==> config.mk <==
export PLATFORM = asap7
export DESIGN_NAME = secuenciador_control_flat
export DESIGN_NICKNAME = d
export VERILOG_FILES = /design/src/rtl/secuenciador_control_if.sv /design/src/rtl/secuenciador_control.sv /design/src/flat_wrapper.sv
export SDC_FILE = /design/constraint.sdc
export NUM_CORES = 1
export LEC_CHECK = 0
export BUFFER_PORTS_ARGS = -buffer_cell BUFx2_ASAP7_75t_R
export CAP_MARGIN = 0
export CORE_MARGIN = 2
export CORE_UTILIZATION = 40
export CORNER = BC
export CTS_BUF_LIST = BUFx4_ASAP7_75t_R BUFx8_ASAP7_75t_R BUFx16f_ASAP7_75t_R
export CTS_CLUSTER_DIAMETER = 5
export DETAILED_ROUTE_END_ITERATION = 16
export GPL_ROUTABILITY_DRIVEN = 0
export PLACE_DENSITY = 0.71
export SYNTH_ARGS = -nofsm -noshare
export SYNTH_HDL_FRONTEND = slang
export SYNTH_SLANG_ARGS = --single-unit
==> constraint.sdc <==
# times in ps, capacitances in fF
create_clock -name clk -period 160 [get_ports clk]
set_input_delay 32 -clock clk [delete_from_list [all_inputs] [get_ports clk]]
set_output_delay 32 -clock clk [all_outputs]
set_load 2 [all_outputs]
==> src/rtl/secuenciador_control_if.sv <==
// Handshake/bus bundle between the control sequencer and its environment
// (program ROM, 4-bit bus-driver/ALU/accumulator datapath, I/O handshakes).
//   master : sequencer side (drives ROM address and datapath controls)
//   slave  : environment side (ROM data, datapath flags, I/O handshakes)
// Signals:
//   pc_addr[PC_W]  ROM address          instr[8]      ROM data (1-cycle latency)
//   bus_data[4]    input bus value      bus_en        input bus driver enable
//   alu_op[3]      ALU operation        acc_en        accumulator enable
//   acc_store      accumulator strobe   out_en        output bus driver enable
//   z_flag/c_flag  datapath flags       in_data[4]    external input word
//   in_valid/in_ready, out_valid/out_ready  input/output handshakes
//   halted         sticky HALT status   illegal       sticky undefined-opcode status
interface secuenciador_control_if #(
  parameter int unsigned PC_W = 4
) ();
  logic [PC_W-1:0] pc_addr;
  logic [7:0]      instr;
  logic [3:0]      bus_data;
  logic            bus_en;
  logic [2:0]      alu_op;
  logic            acc_en;
  logic            acc_store;
  logic            out_en;
  logic            z_flag;
  logic            c_flag;
  logic [3:0]      in_data;
  logic            in_valid;
  logic            in_ready;
  logic            out_valid;
  logic            out_ready;
  logic            halted;
  logic            illegal;

  modport master (
    output pc_addr, bus_data, bus_en, alu_op, acc_en, acc_store, out_en,
           in_ready, out_valid, halted, illegal,
    input  instr, z_flag, c_flag, in_data, in_valid, out_ready
  );

  modport slave (
    input  pc_addr, bus_data, bus_en, alu_op, acc_en, acc_store, out_en,
           in_ready, out_valid, halted, illegal,
    output instr, z_flag, c_flag, in_data, in_valid, out_ready
  );
endinterface

==> src/rtl/secuenciador_control.sv <==
// Control sequencer for the 4-bit bus-driver/ALU/accumulator datapath.
// Fetches 8-bit instructions ([7:4] opcode, [3:0] operand k) from a synchronous
// ROM and sequences FETCH -> DECODE -> EXEC (+ WAIT_IN / WAIT_OUT / HALT).
// Ports:
//   clk    rising-edge clock
//   reset  asynchronous, active-low reset
//   step   (only with SECUENCIADOR_STEP_EN) FETCH advances only when step=1
//   bus    secuenciador_control_if.master: ROM, datapath controls, handshakes
// Optional feature macro: SECUENCIADOR_STEP_EN (single-step control input).
module secuenciador_control #(
  parameter int unsigned PC_W     = 4,
  parameter int unsigned RESET_PC = 0
) (
  input  logic                         clk,
  input  logic                         reset,
`ifdef SECUENCIADOR_STEP_EN
  input  logic                         step,
`endif
  secuenciador_control_if.master       bus
);

  typedef enum logic [2:0] {
    ST_FETCH, ST_DECODE, ST_EXEC, ST_WAIT_IN, ST_WAIT_OUT, ST_HALT
  } state_t;

  typedef enum logic [3:0] {
    OP_NOP  = 4'h0, OP_LIT = 4'h1, OP_ADD = 4'h2, OP_SUB = 4'h3,
    OP_NAND = 4'h4, OP_OUT = 4'h5, OP_JMP = 4'h6, OP_JZ  = 4'h7,
    OP_JC   = 4'h8, OP_IN  = 4'h9, OP_HALT = 4'hF
  } opcode_t;

  typedef enum logic [2:0] {
    ALU_PASS_ACC = 3'b000, ALU_SUB = 3'b001, ALU_PASS_BUS = 3'b010,
    ALU_ADD      = 3'b011, ALU_NAND = 3'b100
  } alu_t;

  state_t          state;
  logic [PC_W-1:0] pc;
  logic [7:0]      ir;
  logic            z_reg, c_reg;
  logic            halted_r, illegal_r;
  logic            fetch_go;
  logic [3:0]      opc;
  logic [PC_W-1:0] k_ext;

  assign opc   = ir[7:4];
  assign k_ext = PC_W'(ir[3:0]);

`ifdef SECUENCIADOR_STEP_EN
  assign fetch_go = step;
`else
  assign fetch_go = 1'b1;
`endif

  always_ff @(posedge clk or negedge reset) begin
    if (!reset) begin
      state     <= ST_FETCH;
      pc        <= PC_W'(RESET_PC);
      ir        <= '0;
      z_reg     <= 1'b0;
      c_reg     <= 1'b0;
      halted_r  <= 1'b0;
      illegal_r <= 1'b0;
    end else begin
      case (state)
        ST_FETCH:  if (fetch_go) state <= ST_DECODE;
        ST_DECODE: begin
          ir    <= bus.instr;
          pc    <= pc + PC_W'(1);
          state <= ST_EXEC;
        end
        ST_EXEC: begin
          state <= ST_FETCH;
          case (opc)
            OP_LIT, OP_ADD, OP_SUB, OP_NAND: begin
              z_reg <= bus.z_flag;
              c_reg <= bus.c_flag;
            end
            OP_JMP:  pc <= k_ext;
            OP_JZ:   if (z_reg) pc <= k_ext;
            OP_JC:   if (c_reg) pc <= k_ext;
            OP_IN:   state <= ST_WAIT_IN;
            OP_OUT:  state <= ST_WAIT_OUT;
            OP_HALT: begin
              state    <= ST_HALT;
              halted_r <= 1'b1;
            end
            OP_NOP:  ;
            default: illegal_r <= 1'b1;
          endcase
        end
        ST_WAIT_IN: if (bus.in_valid) begin
          z_reg <= bus.z_flag;
          c_reg <= bus.c_flag;
          state <= ST_FETCH;
        end
        ST_WAIT_OUT: if (bus.out_ready) state <= ST_FETCH;
        ST_HALT:     state <= ST_HALT;
        default:     state <= ST_FETCH;
      endcase
    end
  end

  // Controls decode from state/ir/pc; WAIT_IN bus/accumulator controls
  // follow in_valid combinationally so the word is captured in the same cycle.
  always_comb begin
    bus.pc_addr   = pc;
    bus.bus_data  = '0;
    bus.bus_en    = 1'b0;
    bus.alu_op    = ALU_PASS_ACC;
    bus.acc_en    = 1'b0;
    bus.acc_store = 1'b0;
    bus.out_en    = 1'b0;
    bus.in_ready  = 1'b0;
    bus.out_valid = 1'b0;
    bus.halted    = halted_r;
    bus.illegal   = illegal_r;
    case (state)
      ST_EXEC: begin
        if (opc == OP_LIT || opc == OP_ADD || opc == OP_SUB || opc == OP_NAND) begin
          bus.bus_en    = 1'b1;
          bus.bus_data  = ir[3:0];
          bus.acc_en    = 1'b1;
          bus.acc_store = 1'b1;
          case (opc)
            OP_LIT:  bus.alu_op = ALU_PASS_BUS;
            OP_ADD:  bus.alu_op = ALU_ADD;
            OP_SUB:  bus.alu_op = ALU_SUB;
            default: bus.alu_op = ALU_NAND;
          endcase
        end
      end
      ST_WAIT_IN: begin
        bus.in_ready = 1'b1;
        if (bus.in_valid) begin
          bus.bus_en    = 1'b1;
          bus.bus_data  = bus.in_data;
          bus.alu_op    = ALU_PASS_BUS;
          bus.acc_en    = 1'b1;
          bus.acc_store = 1'b1;
        end
      end
      ST_WAIT_OUT: begin
        bus.out_en    = 1'b1;
        bus.alu_op    = ALU_PASS_ACC;
        bus.out_valid = 1'b1;
      end
      default: ;
    endcase
  end

endmodule
==> src/flat_wrapper.sv <==
// flat-port wrapper written by rule: the top's interface ports become plain ports
module secuenciador_control_flat 
#(
  parameter int unsigned PC_W     = 4,
  parameter int unsigned RESET_PC = 0
)
  (clk, reset, bus_pc_addr, bus_bus_data, bus_bus_en, bus_alu_op, bus_acc_en, bus_acc_store, bus_out_en, bus_in_ready, bus_out_valid, bus_halted, bus_illegal, bus_instr, bus_z_flag, bus_c_flag, bus_in_data, bus_in_valid, bus_out_ready);
  secuenciador_control_if #(.PC_W(PC_W)) bus_i ();
  input  logic clk;
  input  logic reset;
  output wire logic [$bits(bus_i.pc_addr)-1:0] bus_pc_addr;
  output wire logic [$bits(bus_i.bus_data)-1:0] bus_bus_data;
  output wire logic [$bits(bus_i.bus_en)-1:0] bus_bus_en;
  output wire logic [$bits(bus_i.alu_op)-1:0] bus_alu_op;
  output wire logic [$bits(bus_i.acc_en)-1:0] bus_acc_en;
  output wire logic [$bits(bus_i.acc_store)-1:0] bus_acc_store;
  output wire logic [$bits(bus_i.out_en)-1:0] bus_out_en;
  output wire logic [$bits(bus_i.in_ready)-1:0] bus_in_ready;
  output wire logic [$bits(bus_i.out_valid)-1:0] bus_out_valid;
  output wire logic [$bits(bus_i.halted)-1:0] bus_halted;
  output wire logic [$bits(bus_i.illegal)-1:0] bus_illegal;
  input wire logic [$bits(bus_i.instr)-1:0] bus_instr;
  input wire logic [$bits(bus_i.z_flag)-1:0] bus_z_flag;
  input wire logic [$bits(bus_i.c_flag)-1:0] bus_c_flag;
  input wire logic [$bits(bus_i.in_data)-1:0] bus_in_data;
  input wire logic [$bits(bus_i.in_valid)-1:0] bus_in_valid;
  input wire logic [$bits(bus_i.out_ready)-1:0] bus_out_ready;
  assign bus_pc_addr = bus_i.pc_addr;
  assign bus_bus_data = bus_i.bus_data;
  assign bus_bus_en = bus_i.bus_en;
  assign bus_alu_op = bus_i.alu_op;
  assign bus_acc_en = bus_i.acc_en;
  assign bus_acc_store = bus_i.acc_store;
  assign bus_out_en = bus_i.out_en;
  assign bus_in_ready = bus_i.in_ready;
  assign bus_out_valid = bus_i.out_valid;
  assign bus_halted = bus_i.halted;
  assign bus_illegal = bus_i.illegal;
  assign bus_i.instr = bus_instr;
  assign bus_i.z_flag = bus_z_flag;
  assign bus_i.c_flag = bus_c_flag;
  assign bus_i.in_data = bus_in_data;
  assign bus_i.in_valid = bus_in_valid;
  assign bus_i.out_ready = bus_out_ready;
  secuenciador_control #(.PC_W(PC_W), .RESET_PC(RESET_PC)) u_core (.clk(clk), .reset(reset), .bus(bus_i));
endmodule
==> Yosys cells after proc, flatten, opt, wreduce, memory -nomap -nowiden <==
Index checks and enable logic that the tools add are counted.
{ "classes": {"n_eq_ne": 21, "n_mux": 26, "reduce_logical": 14, "n_addsub": 1, "bitwise": 1} }
{ "op_table": {"columns": ["cell", "count"], "rows": [
  ["one-hot mux 3 bit (3 select lines)", 2],
  ["one-hot mux 3 bit (6 select lines)", 1],
  ["equality test 4 x 3 -> 1 bit, second input constant", 4],
  ["two-way mux 4 bit", 4],
  ["one-hot mux 4 bit (2 select lines)", 2],
  ["equality test 4 bit, second input constant", 3],
  ["one-hot mux 4 bit (3 select lines)", 1],
  ["OR reduction 11 bit", 1],
  ["two-way mux 3 bit", 3],
  ["equality test 4 x 2 -> 1 bit, second input constant", 2],
  ["two-way mux 1 bit", 8],
  ["equality test 3 x 2 -> 1 bit, second input constant", 2],
  ["equality test 3 bit, second input constant", 2],
  ["inequality test 2 bit, second input constant", 3],
  ["inequality test 3 x 2 -> 1 bit, second input constant", 2],
  ["one-hot mux 1 bit (2 select lines)", 3],
  ["one-hot mux 3 bit (2 select lines)", 1],
  ["AND reduction 2 bit", 3],
  ["adder 4 x 1 -> 4 bit, second input constant", 1],
  ["equality test 4 x 1 -> 1 bit, second input constant", 1],
  ["logical NOT 4 bit", 1],
  ["inequality test 4 bit, second input constant", 1],
  ["AND reduction 4 bit", 1],
  ["nonzero test 2 bit", 2],
  ["7 further kinds", 9]
]} }
{ "word_totals": {"out_inout_bits": 19, "input_bits": 18, "word_cells": 70, "regBits": 19} }

==> Longest topological paths before layout <==
Gate-level depths: netlist of run 1.
{ "depth": {"ltp_word": 6, "mapped_depth": 6, "depth_no_buf": 4} }

==> Least setup slack after synthesis of run 1 <==
OpenSTA, ideal clock, no wires.
{ "synth_timing": {"kind": "register to output", "start": "register u_core.state[2]", "end": "output port bus_acc_store", "slack_ps": -8.1, "arrival_time_ps": 136.1, "required_time_ps": 128.0, "stages_incl_launch_ff": 6, "path_buffers": 2, "path_cell_list": "DFFASRHQNx1 BUFx6f NAND2x2 OR3x2 OAI21x1 BUFx2"} }
{ "synth_between": {"elab_chain_len": 2, "elab_cells_between_ends": 3, "classes_between": "eq/ne (2); mux (1)"} }
{ "synth_lines": {"columns": ["element", "line_no", "rtl"], "rows": [
  ["start, declared", "secuenciador_control.sv:37", "state_t state;"],
  ["start signal, assigned", "secuenciador_control.sv:57", "state <= ST_FETCH;"],
  ["start signal, assigned", "secuenciador_control.sv:66", "ST_FETCH: if (fetch_go) state <= ST_DECODE;"],
  ["start signal, assigned", "secuenciador_control.sv:70", "state <= ST_EXEC;"],
  ["equality test 3 x 2 -> 1 bit", null, null],
  ["one-hot mux 1 bit (2 select lines) *", null, null],
  ["end, declared", "flat_wrapper.sv:16", "output wire logic [$bits(bus_i.acc_store)-1:0] bus_acc_store;"]
]} }
Every way passes the cells marked *; elsewhere a longest branch is shown, timed or not.

==> Final worst setup path of run 1 <==
{ "layout_timing": {"start": "register u_core.state[0]", "end": "output port bus_bus_data[1]"} }
{ "layout_between": {"elab_chain_len": 2, "elab_cells_between_ends": 3, "classes_between": "eq/ne (2); mux (1)"} }
{ "layout_lines": {"columns": ["element", "line_no", "rtl"], "rows": [
  ["equality test 3 x 2 -> 1 bit", "secuenciador_control.sv:118", "case (state)"],
  ["one-hot mux 4 bit (2 select lines) *", "secuenciador_control.sv:118", null],
  ["end, declared", "flat_wrapper.sv:12", "output wire logic [$bits(bus_i.bus_data)-1:0] bus_bus_data;"]
]} }
Marked as above.

==> results of run 1 <==
[layout by cell type (no fill, tap or decap), types with 2 or more instances in the layout]
master	count
NAND2x1	2
NAND2x2	2
NOR2x2	3
BUFx2	25
AND3x4	2
OR3x1	5
BUFx6f	13
NOR2x1	4
OAI21x1	5
AO211x2	3
INVx2	2
AND2x4	9
OR3x2	2
DFFASRHQNx1	19
BUFx4	4
BUFx3	35
OA21x2	2
AO21x2	2
TIEHIx1	19
INVx1	16
AO32x1	4
AO21x1	8
AND2x2	4
OA211x2	7
AND4x1	4
XOR2x2	2
AND5x2	2
OR4x1	4
[timing repair]
action	CTS	global route
hold endpoints to repair	0	2
gates resized for setup	40	13
pin swaps	27	11
endpoints found under the setup margin	30	33
hold buffers	0	1
cloned	1	0
setup buffers	5	7
[area by class of cell]
cell class | count | area share (%)
tie | 19 | 2.97
clock buffer | 4 | 1.46
sequential | 19 | 25.7
multi-input combinational | 83 | 37.2
timing repair buffer | 73 | 24.2
tap | 48 | 4.99
inverter | 20 | 3.49
[power by group through the flow]
stage / registers, mW / logic, mW / clock network (mW)
6_report: 0.369 / 1.13 / 0.118
5_1_grt: 0.374 / 1.17 / 0.122
4_1_cts: 0.370 / 1.05 / 0.117
3_5_place_dp: 0.375 / 0.902 / 0
3_3_place_gp: 0.372 / 0.888 / 0
2_1_floorplan: 0.361 / 0.683 / 0
[per-stage QoR]
step,setup TNS (ps),instance area [um2],instances,power [mW],setup slack (ps)
6_report,-870,28.0,266,1.61,-58.2
5_1_grt,-966,28.0,266,1.66,-61.2
4_1_cts,-828,27.1,260,1.54,-57.2
3_5_place_dp,-256,24.5,251,1.28,-17.0
3_3_place_gp,-204,24.5,251,1.26,-14.1
2_1_floorplan,-30.3,19.3,152,1.04,-5.68
[path summary, 6_finish.rpt]
path                                        start                    end
min in group asynchronous                   reset  u_core.bus.pc_addr[2]
max in group asynchronous                   reset        u_core.state[0]
worst max register to register    u_core.state[2]        u_core.state[0]
worst min register to register  u_core.bus.halted      u_core.bus.halted
worst max-delay path              u_core.state[0]        bus_bus_data[1]
worst min-delay path                 bus_instr[4]           u_core.ir[4]
[critical path: stages (launching register included)]
cell         delay, ps
DFFASRHQNx1         55
NAND2x2             17
OR3x2               20
NOR2x2              12
AO32x1              24
BUFx2               17
[per-layer routing]
metal | global-route usage [%] | share of wire, % | vias up
M6 | 0 | 0 | 0
M4 | 2.23 | 7.9 | 25
M5 | 2.15 | 7.3 | 0
M2 | 8.75 | 32 | 865
M1 | - | - | 606
M7 | 0 | 0 | -
M3 | 11.4 | 52 | 79
[logic make-up (layout without fill, tap and decap cells)]
logic type | count (synthesis) | count (layout) | share of synthesized area [%]
xor+xnor | 3 | 3 | 2.69
buf+inv | 31 | 97 | 11.6
simple gates | 44 | 44 | 22.2
flops | 19 | 19 | 39.1
compound gates | 36 | 36 | 24.2
other cells | 1 | 19 | 0.237
==> flow_summary_export.csv, run 1 <==
group,metric,value,unit
outcome,status,"finished, violations left",
outcome,violations,"negative setup slack",
logic_synthesis,ys_ff_latch,19,
routing,wl_per_cell,1.86,um
place,port_buffers,36,
worst_hold_path,hold_depth,2,
global_route,grt_pass1_wl,742,um
logic_synthesis,avgSynthCellArea,0.138,um2
logic_synthesis,yosys-top-cells-count,"DFFASRHQNx1 (19), INVx1 (17), AND2x2 (13)",
pwr,pwr-share-clk,7.3,%
sta,whs,4.00,ps
setup_path,path_class,"register to primary output",
cells_and_area,post-route-util,64.6,%
sta,hold_violations,0,
cells_and_area,nNetsFinal,237,
routing,drc,0,
setup_path,startpoint_type,"register",
routing,wl_m3,259,um
cells_and_area,layout-drive-gt1-share,56.4,%
cells_and_area,area_growth,52.1,%
clocking,clk_pin_slew,17,ps
routing,vias_per_cell,5.92,
die,core,43.4,um2
cells_and_area,regMostFlops,"u_core.ir",
logic_synthesis,synthFlopType,"DFFASRHQNx1",
setup_path,critPathArrivalTime,186,ps
pwr,p_int,0.982,mW
pwr,p_leak,17.0,nW
clocking,cts_tree,"built",
clocking,cts_root_buf,"BUFx4",
clocking,insertion_delay,39,ps
clocking,numCtsBuffers,3,
sta,setup_violations,31,
die,die_height,10.8,um
pwr,combPwrFrac,69.8,%
sta,fmax,4580,MHz
sta,slew_headroom,80.4,%
global_route,grt_max_degree,20,
routing,routed-wl-m4,39,um
logic_synthesis,yosysMostFrequentCell,"DFFASRHQNx1",
cells_and_area,largest_reg_flops,8,
setup_path,rr_worst_depth,7,
pwr,seqPwrFrac,22.9,%
pwr,peakVddDrop,11100,uV
cells_and_area,regArea,7.20,um2
logic_synthesis,synthesis.area,18.4,um2
sta,worst_pin_slew,62.6,ps
global_route,overflow,0,
pwr,cellPowerDensity,57600,nW/um2
routing,drt_iter0_markers,23,
cells_and_area,n_antenna_cell,0,
setup_path,crit_path_end_kind,"primary output",
logic_synthesis,ys_top_cells_by_area,"DFFASRHQNx1 (39%), AND2x2 (6.2%), OA211x2 (4.4%)",
die,start_util,42.5,%
die,die_area,116,um2
logic_synthesis,yosysTopAreaCell,"DFFASRHQNx1",
die,dieWidth,10.8,um
sta,skew,1.84,ps
sta,period_needed,218,ps
logic_synthesis,synth.top_cell.area_share,39.1,%
clocking,cts_max_level,1,
sta,slew_violations,0,
place,dp_hpwl,377,um
die,ios,37,
logic_synthesis,async_reset_ff_share,100,%
global_route,grt.total_usage,5.07,%
cells_and_area,multi_input_area,10.4,um2
sta,finalCritPeriodShare,136,%
logic_synthesis,yosysSeqAreaShare,39.1,%
worst_hold_path,hold_path.class,"input port to register",
flow_run,max_cap_violations,0,
global_route,grt_pass1_vias,1558,
logic_synthesis,synth.distinct_cells,32,
setup_path,critPathMaxFanout,4,
routing,ant_nets,0,
routing,wl_m2,159,um
clocking,clockBufferDepth,2,
logic_synthesis,yosysWarnings,1,
routing,via_count,1575,
sta,rsz0062_at_grt,"true",
clocking,clock_sinks,19,
setup_path,r2r_slack,-24,ps
sta,fin_ws,-58.2,ps
logic_synthesis,syn_inst,134,
die,rows,24,
cells_and_area,n_fill_cell,214,
routing,drt-total-wl,495,um
routing,dr.pass1.iters,4,
setup_path,cp.required,128,ps
pwr,swShare,39.1,%
pwr,p_switching,0.631,mW
(Power assumes the default switching activity.)
==> inputs of run 2 (changes only) <==
--- a/config.mk
+++ b/config.mk
@@ -5,6 +5,7 @@
 export SDC_FILE = /design/constraint.sdc
 export NUM_CORES = 1
 export LEC_CHECK = 0
+export ABC_CLOCK_PERIOD_IN_PS = 160
 export BUFFER_PORTS_ARGS = -buffer_cell BUFx2_ASAP7_75t_R
 export CAP_MARGIN = 0
 export CORE_MARGIN = 2
@@ -14,6 +15,7 @@
 export CTS_CLUSTER_DIAMETER = 5
 export DETAILED_ROUTE_END_ITERATION = 16
 export GPL_ROUTABILITY_DRIVEN = 0
+export HOLD_SLACK_MARGIN = 8.0
 export PLACE_DENSITY = 0.71
 export SYNTH_ARGS = -nofsm -noshare
 export SYNTH_HDL_FRONTEND = slang
==> flow_summary_export.csv, run 2 (synthesized netlist as in run 1, its figures left out) <==
group,metric,value,unit
pwr,cellPowerDensity,57100,nW/um2
sta,finalCritPeriodShare,137,%
routing,via_count,1619,
global_route,grt_pass1_vias,1584,
cells_and_area,n_antenna_cell,0,
pwr,peakVddDrop,11100,uV
die,die_height,10.8,um
outcome,status,"finished, violations left",
setup_path,crit_path_cell_trace,"NAND2x2 > OR3x2 > NOR2x2 > AO32x1 > BUFx2",
cells_and_area,regMostFlops,"u_core.ir",
routing,drc,0,
setup_path,critPathMaxFanout,4,
pwr,power,1.62,mW
die,dieWidth,10.8,um
pwr,p_leak,17.1,nW
sta,fin_tns_setup,-869,ps
setup_path,worstSetupStartpoint,"u_core.state[0]",
sta,slew_headroom,80.1,%
setup_path,cp.required,128,ps
global_route,overflow,0,
clocking,insertion_delay,39,ps
sta,worst_pin_slew,63.5,ps
cells_and_area,mostFrequentLayoutCells,"BUFx3 (35), BUFx2 (29), DFFASRHQNx1 (19), TIEHIx1 (19), INVx1 (16)",
routing,ant_nets,0,
sta,hold_violations,0,
die,core,43.4,um2
cells_and_area,area_growth,53.6,%
clocking,cts_root_buf,"BUFx4",
place,pre_cts_slack,-17.0,ps
die,rows,24,
setup_path,path_class,"register to primary output",
cells_and_area,n_fill_cell,209,
clocking,clk_pin_slew,17,ps
clocking,numCtsBuffers,3,
clocking,cts_tree,"built",
cells_and_area,layout_commonest_cell,"BUFx3",
setup_path,slowest_delay,55,ps
setup_path,r2r-start,"u_core.state[2]",
sta,skew,1.87,ps
place,port_buffers,36,
cells_and_area,nNetsFinal,241,
sta,whs,10.8,ps
routing,drt_iter0_markers,25,
setup_path,critPathArrivalTime,186,ps
cells_and_area,finish.instance_area,28.3,um2
cells_and_area,post-route-util,65.3,%
routing,vias_per_cell,6.00,
global_route,grt_max_degree,20,
die,ios,37,
setup_path,startpoint_type,"register",
sta,fmax,4580,MHz
global_route,grt_pass1_wl,746,um
sta,fin_ws,-58.5,ps
routing,wl_per_cell,1.84,um
outcome,violations,"negative setup slack",
die,start_util,42.5,%
worst_hold_path,hold_path.class,"input port to asynchronous set/reset pin",
routing,dr.pass1.iters,2,
setup_path,worst_path_max_delay_cell,"DFFASRHQNx1",
die,die_area,116,um2
sta,slew_violations,0,
place,dp_hpwl,377,um
global_route,grt.total_usage,5.09,%
sta,period_needed,218,ps
sta,setup_violations,31,
place,place_inst,251,
cells_and_area,final_cells,270,
clocking,cts_max_level,1,
clocking,clock_sinks,19,
place,dpl-instance-area,24.5,um2
clocking,clockBufferDepth,2,
flow_run,max_cap_violations,0,
setup_path,crit_path_end_kind,"primary output",
cells_and_area,layout-drive-gt1-share,57.2,%
routing,drt-total-wl,497,um
cells_and_area,largest_reg_flops,8,
sta,rsz0062_at_grt,"true",
run 2: worst paths after layout:
| path | endpoint | slack (ps) | cells past startpoint |
|---|---|---|---|
| setup / recovery | bus_bus_data[1] | -58 | 5 |
| hold / removal | u_core.bus.pc_addr[2] | 11 | 2 |
| setup reg to reg | u_core.state[0] | -24 | 7 |
| hold reg to reg | u_core.bus.halted | 37 | 1 |
| max in group asynchronous | u_core.ir[4] | 135 | 2 |
| min in group clk | u_core.ir[6] | 14 | 3 |
run 2: cell type report:
class | count | area, um2 | share of cell area (%)
timing repair buffer | 77 | 7.07 | 25.0
tie | 19 | 0.831 | 2.94
tap | 48 | 1.40 | 4.94
multi-input combinational | 83 | 10.4 | 36.8
inverter | 20 | 0.977 | 3.45
sequential | 19 | 7.20 | 25.4
clock buffer | 4 | 0.408 | 1.44
run 2: routing by layer:
| metal | share of wire (%) | vias to the layer above | track usage (%) | wire, um |
|---|---|---|---|---|
| M1 | - | 614 | - | - |
| M2 | 32 | 895 | 8.88 | 161 |
| M3 | 53 | 85 | 11.5 | 262 |
| M4 | 7.6 | 25 | 2.09 | 38 |
| M5 | 6.8 | 0 | 2.07 | 34 |
| M6 | 0 | 0 | 0 | 0 |
| M7 | 0 | - | 0 | 0 |
run 2: timing repair:
item                                    CTS  global route
hold buffers                              5             0
resized for setup                        40            13
setup buffers                             5             7
endpoints found under the hold margin    23             0
endpoints found under the setup margin   30            33
pin swaps                                27            11
cloned                                    1             0
run 2: worst max-delay path, delay by kind of cell, from the launching register on:
family | cells | cell delay (ps)
DFF | 1 | 55
buffers and inverters | 1 | 17
AOI/OAI and AO/OA | 1 | 24
and+or+nand+nor | 3 | 50
run 2: report_power, final:
group | switching [mW] | internal [mW] | leakage, nW
registers | 0.0703 | 0.299 | 2.18
clock network | 0.0566 | 0.0598 | 0.304
logic | 0.505 | 0.625 | 14.7
total | 0.632 | 0.984 | 17.1
==> inputs of run 3 (changes only) <==
--- a/config.mk
+++ b/config.mk
@@ -11,7 +11,6 @@
 export CORE_MARGIN = 2
 export CORE_UTILIZATION = 40
 export CORNER = BC
-export CTS_BUF_LIST = BUFx4_ASAP7_75t_R BUFx8_ASAP7_75t_R BUFx16f_ASAP7_75t_R
 export CTS_CLUSTER_DIAMETER = 5
 export DETAILED_ROUTE_END_ITERATION = 16
 export GPL_ROUTABILITY_DRIVEN = 0
==> flow_summary_export.csv, run 3 (synthesized netlist as in run 1, its figures left out) <==
group,metric,value,unit
sta,setup_violations,31,
setup_path,critPathMaxFanout,4,
routing,via_count,1606,
flow_run,max_cap_violations,0,
die,rows,24,
cells_and_area,area_growth,53.2,%
global_route,overflow,0,
die,ios,37,
pwr,peakVddDrop,10700,uV
setup_path,timing.rr.end,"u_core.bus.pc_addr[1]",
pwr,cellPowerDensity,56500,nW/um2
sta,fmax,4640,MHz
outcome,violations,"negative setup slack",
die,dieWidth,10.8,um
sta,hold_violations,0,
setup_path,crit_path_end_kind,"primary output",
sta,fin_tns_setup,-861,ps
cells_and_area,mostFrequentLayoutCells,"BUFx3 (34), BUFx2 (33), DFFASRHQNx1 (19), TIEHIx1 (19), INVx1 (17)",
setup_path,critPathArrivalTime,184,ps
sta,fin_ws,-55.7,ps
die,start_util,42.5,%
sta,skew,2.56,ps
clocking,insertion_delay,34,ps
pwr,power,1.59,mW
sta,slew_violations,0,
clocking,cts_max_level,1,
sta,rsz0062_at_grt,"true",
sta,slew_headroom,80.3,%
die,die_area,116,um2
cells_and_area,n_antenna_cell,0,
global_route,grt_max_degree,20,
global_route,grt.total_usage,5.11,%
clocking,cts_root_buf,"BUFx2",
routing,ant_nets,0,
setup_path,r2r_slack,-25,ps
routing,wl_per_cell,1.84,um
cells_and_area,regMostFlops,"u_core.ir",
cells_and_area,layout-drive-gt1-share,56.8,%
sta,worst_pin_slew,63.2,ps
sta,finalCritPeriodShare,135,%
routing,dr.pass1.iters,2,
die,die_height,10.8,um
global_route,grt_pass1_vias,1569,
place,dp_hpwl,377,um
routing,drt_iter0_markers,14,
sta,period_needed,216,ps
clocking,numCtsBuffers,3,
clocking,clock_sinks,19,
setup_path,startpoint_type,"register",
setup_path,path_class,"register to primary output",
setup_path,cp.required,128,ps
routing,drc,0,
cells_and_area,nNetsFinal,241,
worst_hold_path,hold_path.class,"input port to asynchronous set/reset pin",
place,port_buffers,36,
routing,drt-total-wl,498,um
die,core,43.4,um2
outcome,status,"finished, violations left",
clocking,clk_pin_slew,25,ps
routing,vias_per_cell,5.95,
cells_and_area,n_fill_cell,211,
global_route,grt_pass1_wl,747,um
cells_and_area,layout_commonest_cell,"BUFx3",
setup_path,r2r-start,"u_core.state[2]",
clocking,cts_tree,"built",
setup_path,rr_worst_depth,7,
clocking,clockBufferDepth,2,
pwr,p_leak,17.1,nW
cells_and_area,largest_reg_flops,8,
[run 3: changes by cell type in the layout (fill, tap and decap cells not counted)]
| cell | previous run | this run |
|---|---|---|
| BUFx2 | 29 | 33 |
| BUFx3 | 35 | 34 |
| BUFx4 | 4 | 0 |
| BUFx6f | 13 | 14 |
| INVx1 | 16 | 17 |
| INVx2 | 2 | 1 |
[run 3: worst max-delay path, cell delays in order, from the launching register on]
cell         delay, ps
DFFASRHQNx1         57
NAND2x2             18
OR3x2               20
NOR2x2              12
AO32x1              24
BUFx2               17
[run 3: per-stage QoR]
step | util [%] | hold WS, ps | setup WS (ps) | area, um2 | instances
5_1_grt | 65.1 | 13.5 | -59.5 | 28.2 | 270
4_1_cts | 62.6 | 8.33 | -54.7 | 27.2 | 262
6_report | 65.1 | 12.8 | -55.7 | 28.2 | 270
2_1_floorplan | - | 15.1 | -5.68 | 19.3 | 152
3_5_place_dp | 56.5 | 37.2 | -17.0 | 24.5 | 251
3_3_place_gp | 56.5 | 37.0 | -14.1 | 24.5 | 251
[run 3: cell type report]
cell class	count	area, um2	share of cell area (%)
Timing Repair Buffer	77	7.13	25.2
Clock buffer	4	0.292	1.03
Multi-Input combinational cell	83	10.4	36.9
Tap cell	48	1.40	4.96
Sequential cell	19	7.20	25.5
Tie cell	19	0.831	2.94
Inverter	20	0.962	3.41
[run 3: what timing repair did]
action,in CTS,in global routing
endpoints found under the setup margin,30,33
pin swaps,28,11
cloned,1,0
setup buffers,5,7
resized for setup,40,13
hold buffers,2,3
hold endpoints to repair,20,3
[run 3: worst max-delay path by stage]
stage | endpoint | from | slack, ps | cells past startpoint
3_5_place_dp | bus_alu_op[1] | u_core.state[0] | -17 | 5
2_1_floorplan | bus_acc_store | u_core.state[2] | -6 | 5
4_1_cts | bus_acc_store | u_core.state[0] | -55 | 5
6_report | bus_bus_data[1] | u_core.state[0] | -56 | 5
3_3_place_gp | bus_alu_op[1] | u_core.state[0] | -14 | 5
5_1_grt | bus_bus_data[1] | u_core.state[0] | -59 | 5
[run 3: power breakdown]
group | switching [mW] | internal (mW) | leakage (nW) | total [mW]
registers | 0.0707 | 0.298 | 2.18 | 0.369
clock network | 0.0575 | 0.0335 | 0.174 | 0.0910
logic | 0.505 | 0.630 | 14.7 | 1.13
[run 3: metal layers]
layer | up-vias | GRT usage (%) | wire length (um)
M1 | 614 | - | -
M2 | 877 | 8.82 | 161
M3 | 87 | 11.5 | 260
M4 | 28 | 2.23 | 40
M5 | 0 | 2.15 | 36
M6 | 0 | 0 | 0
M7 | - | 0 | 0
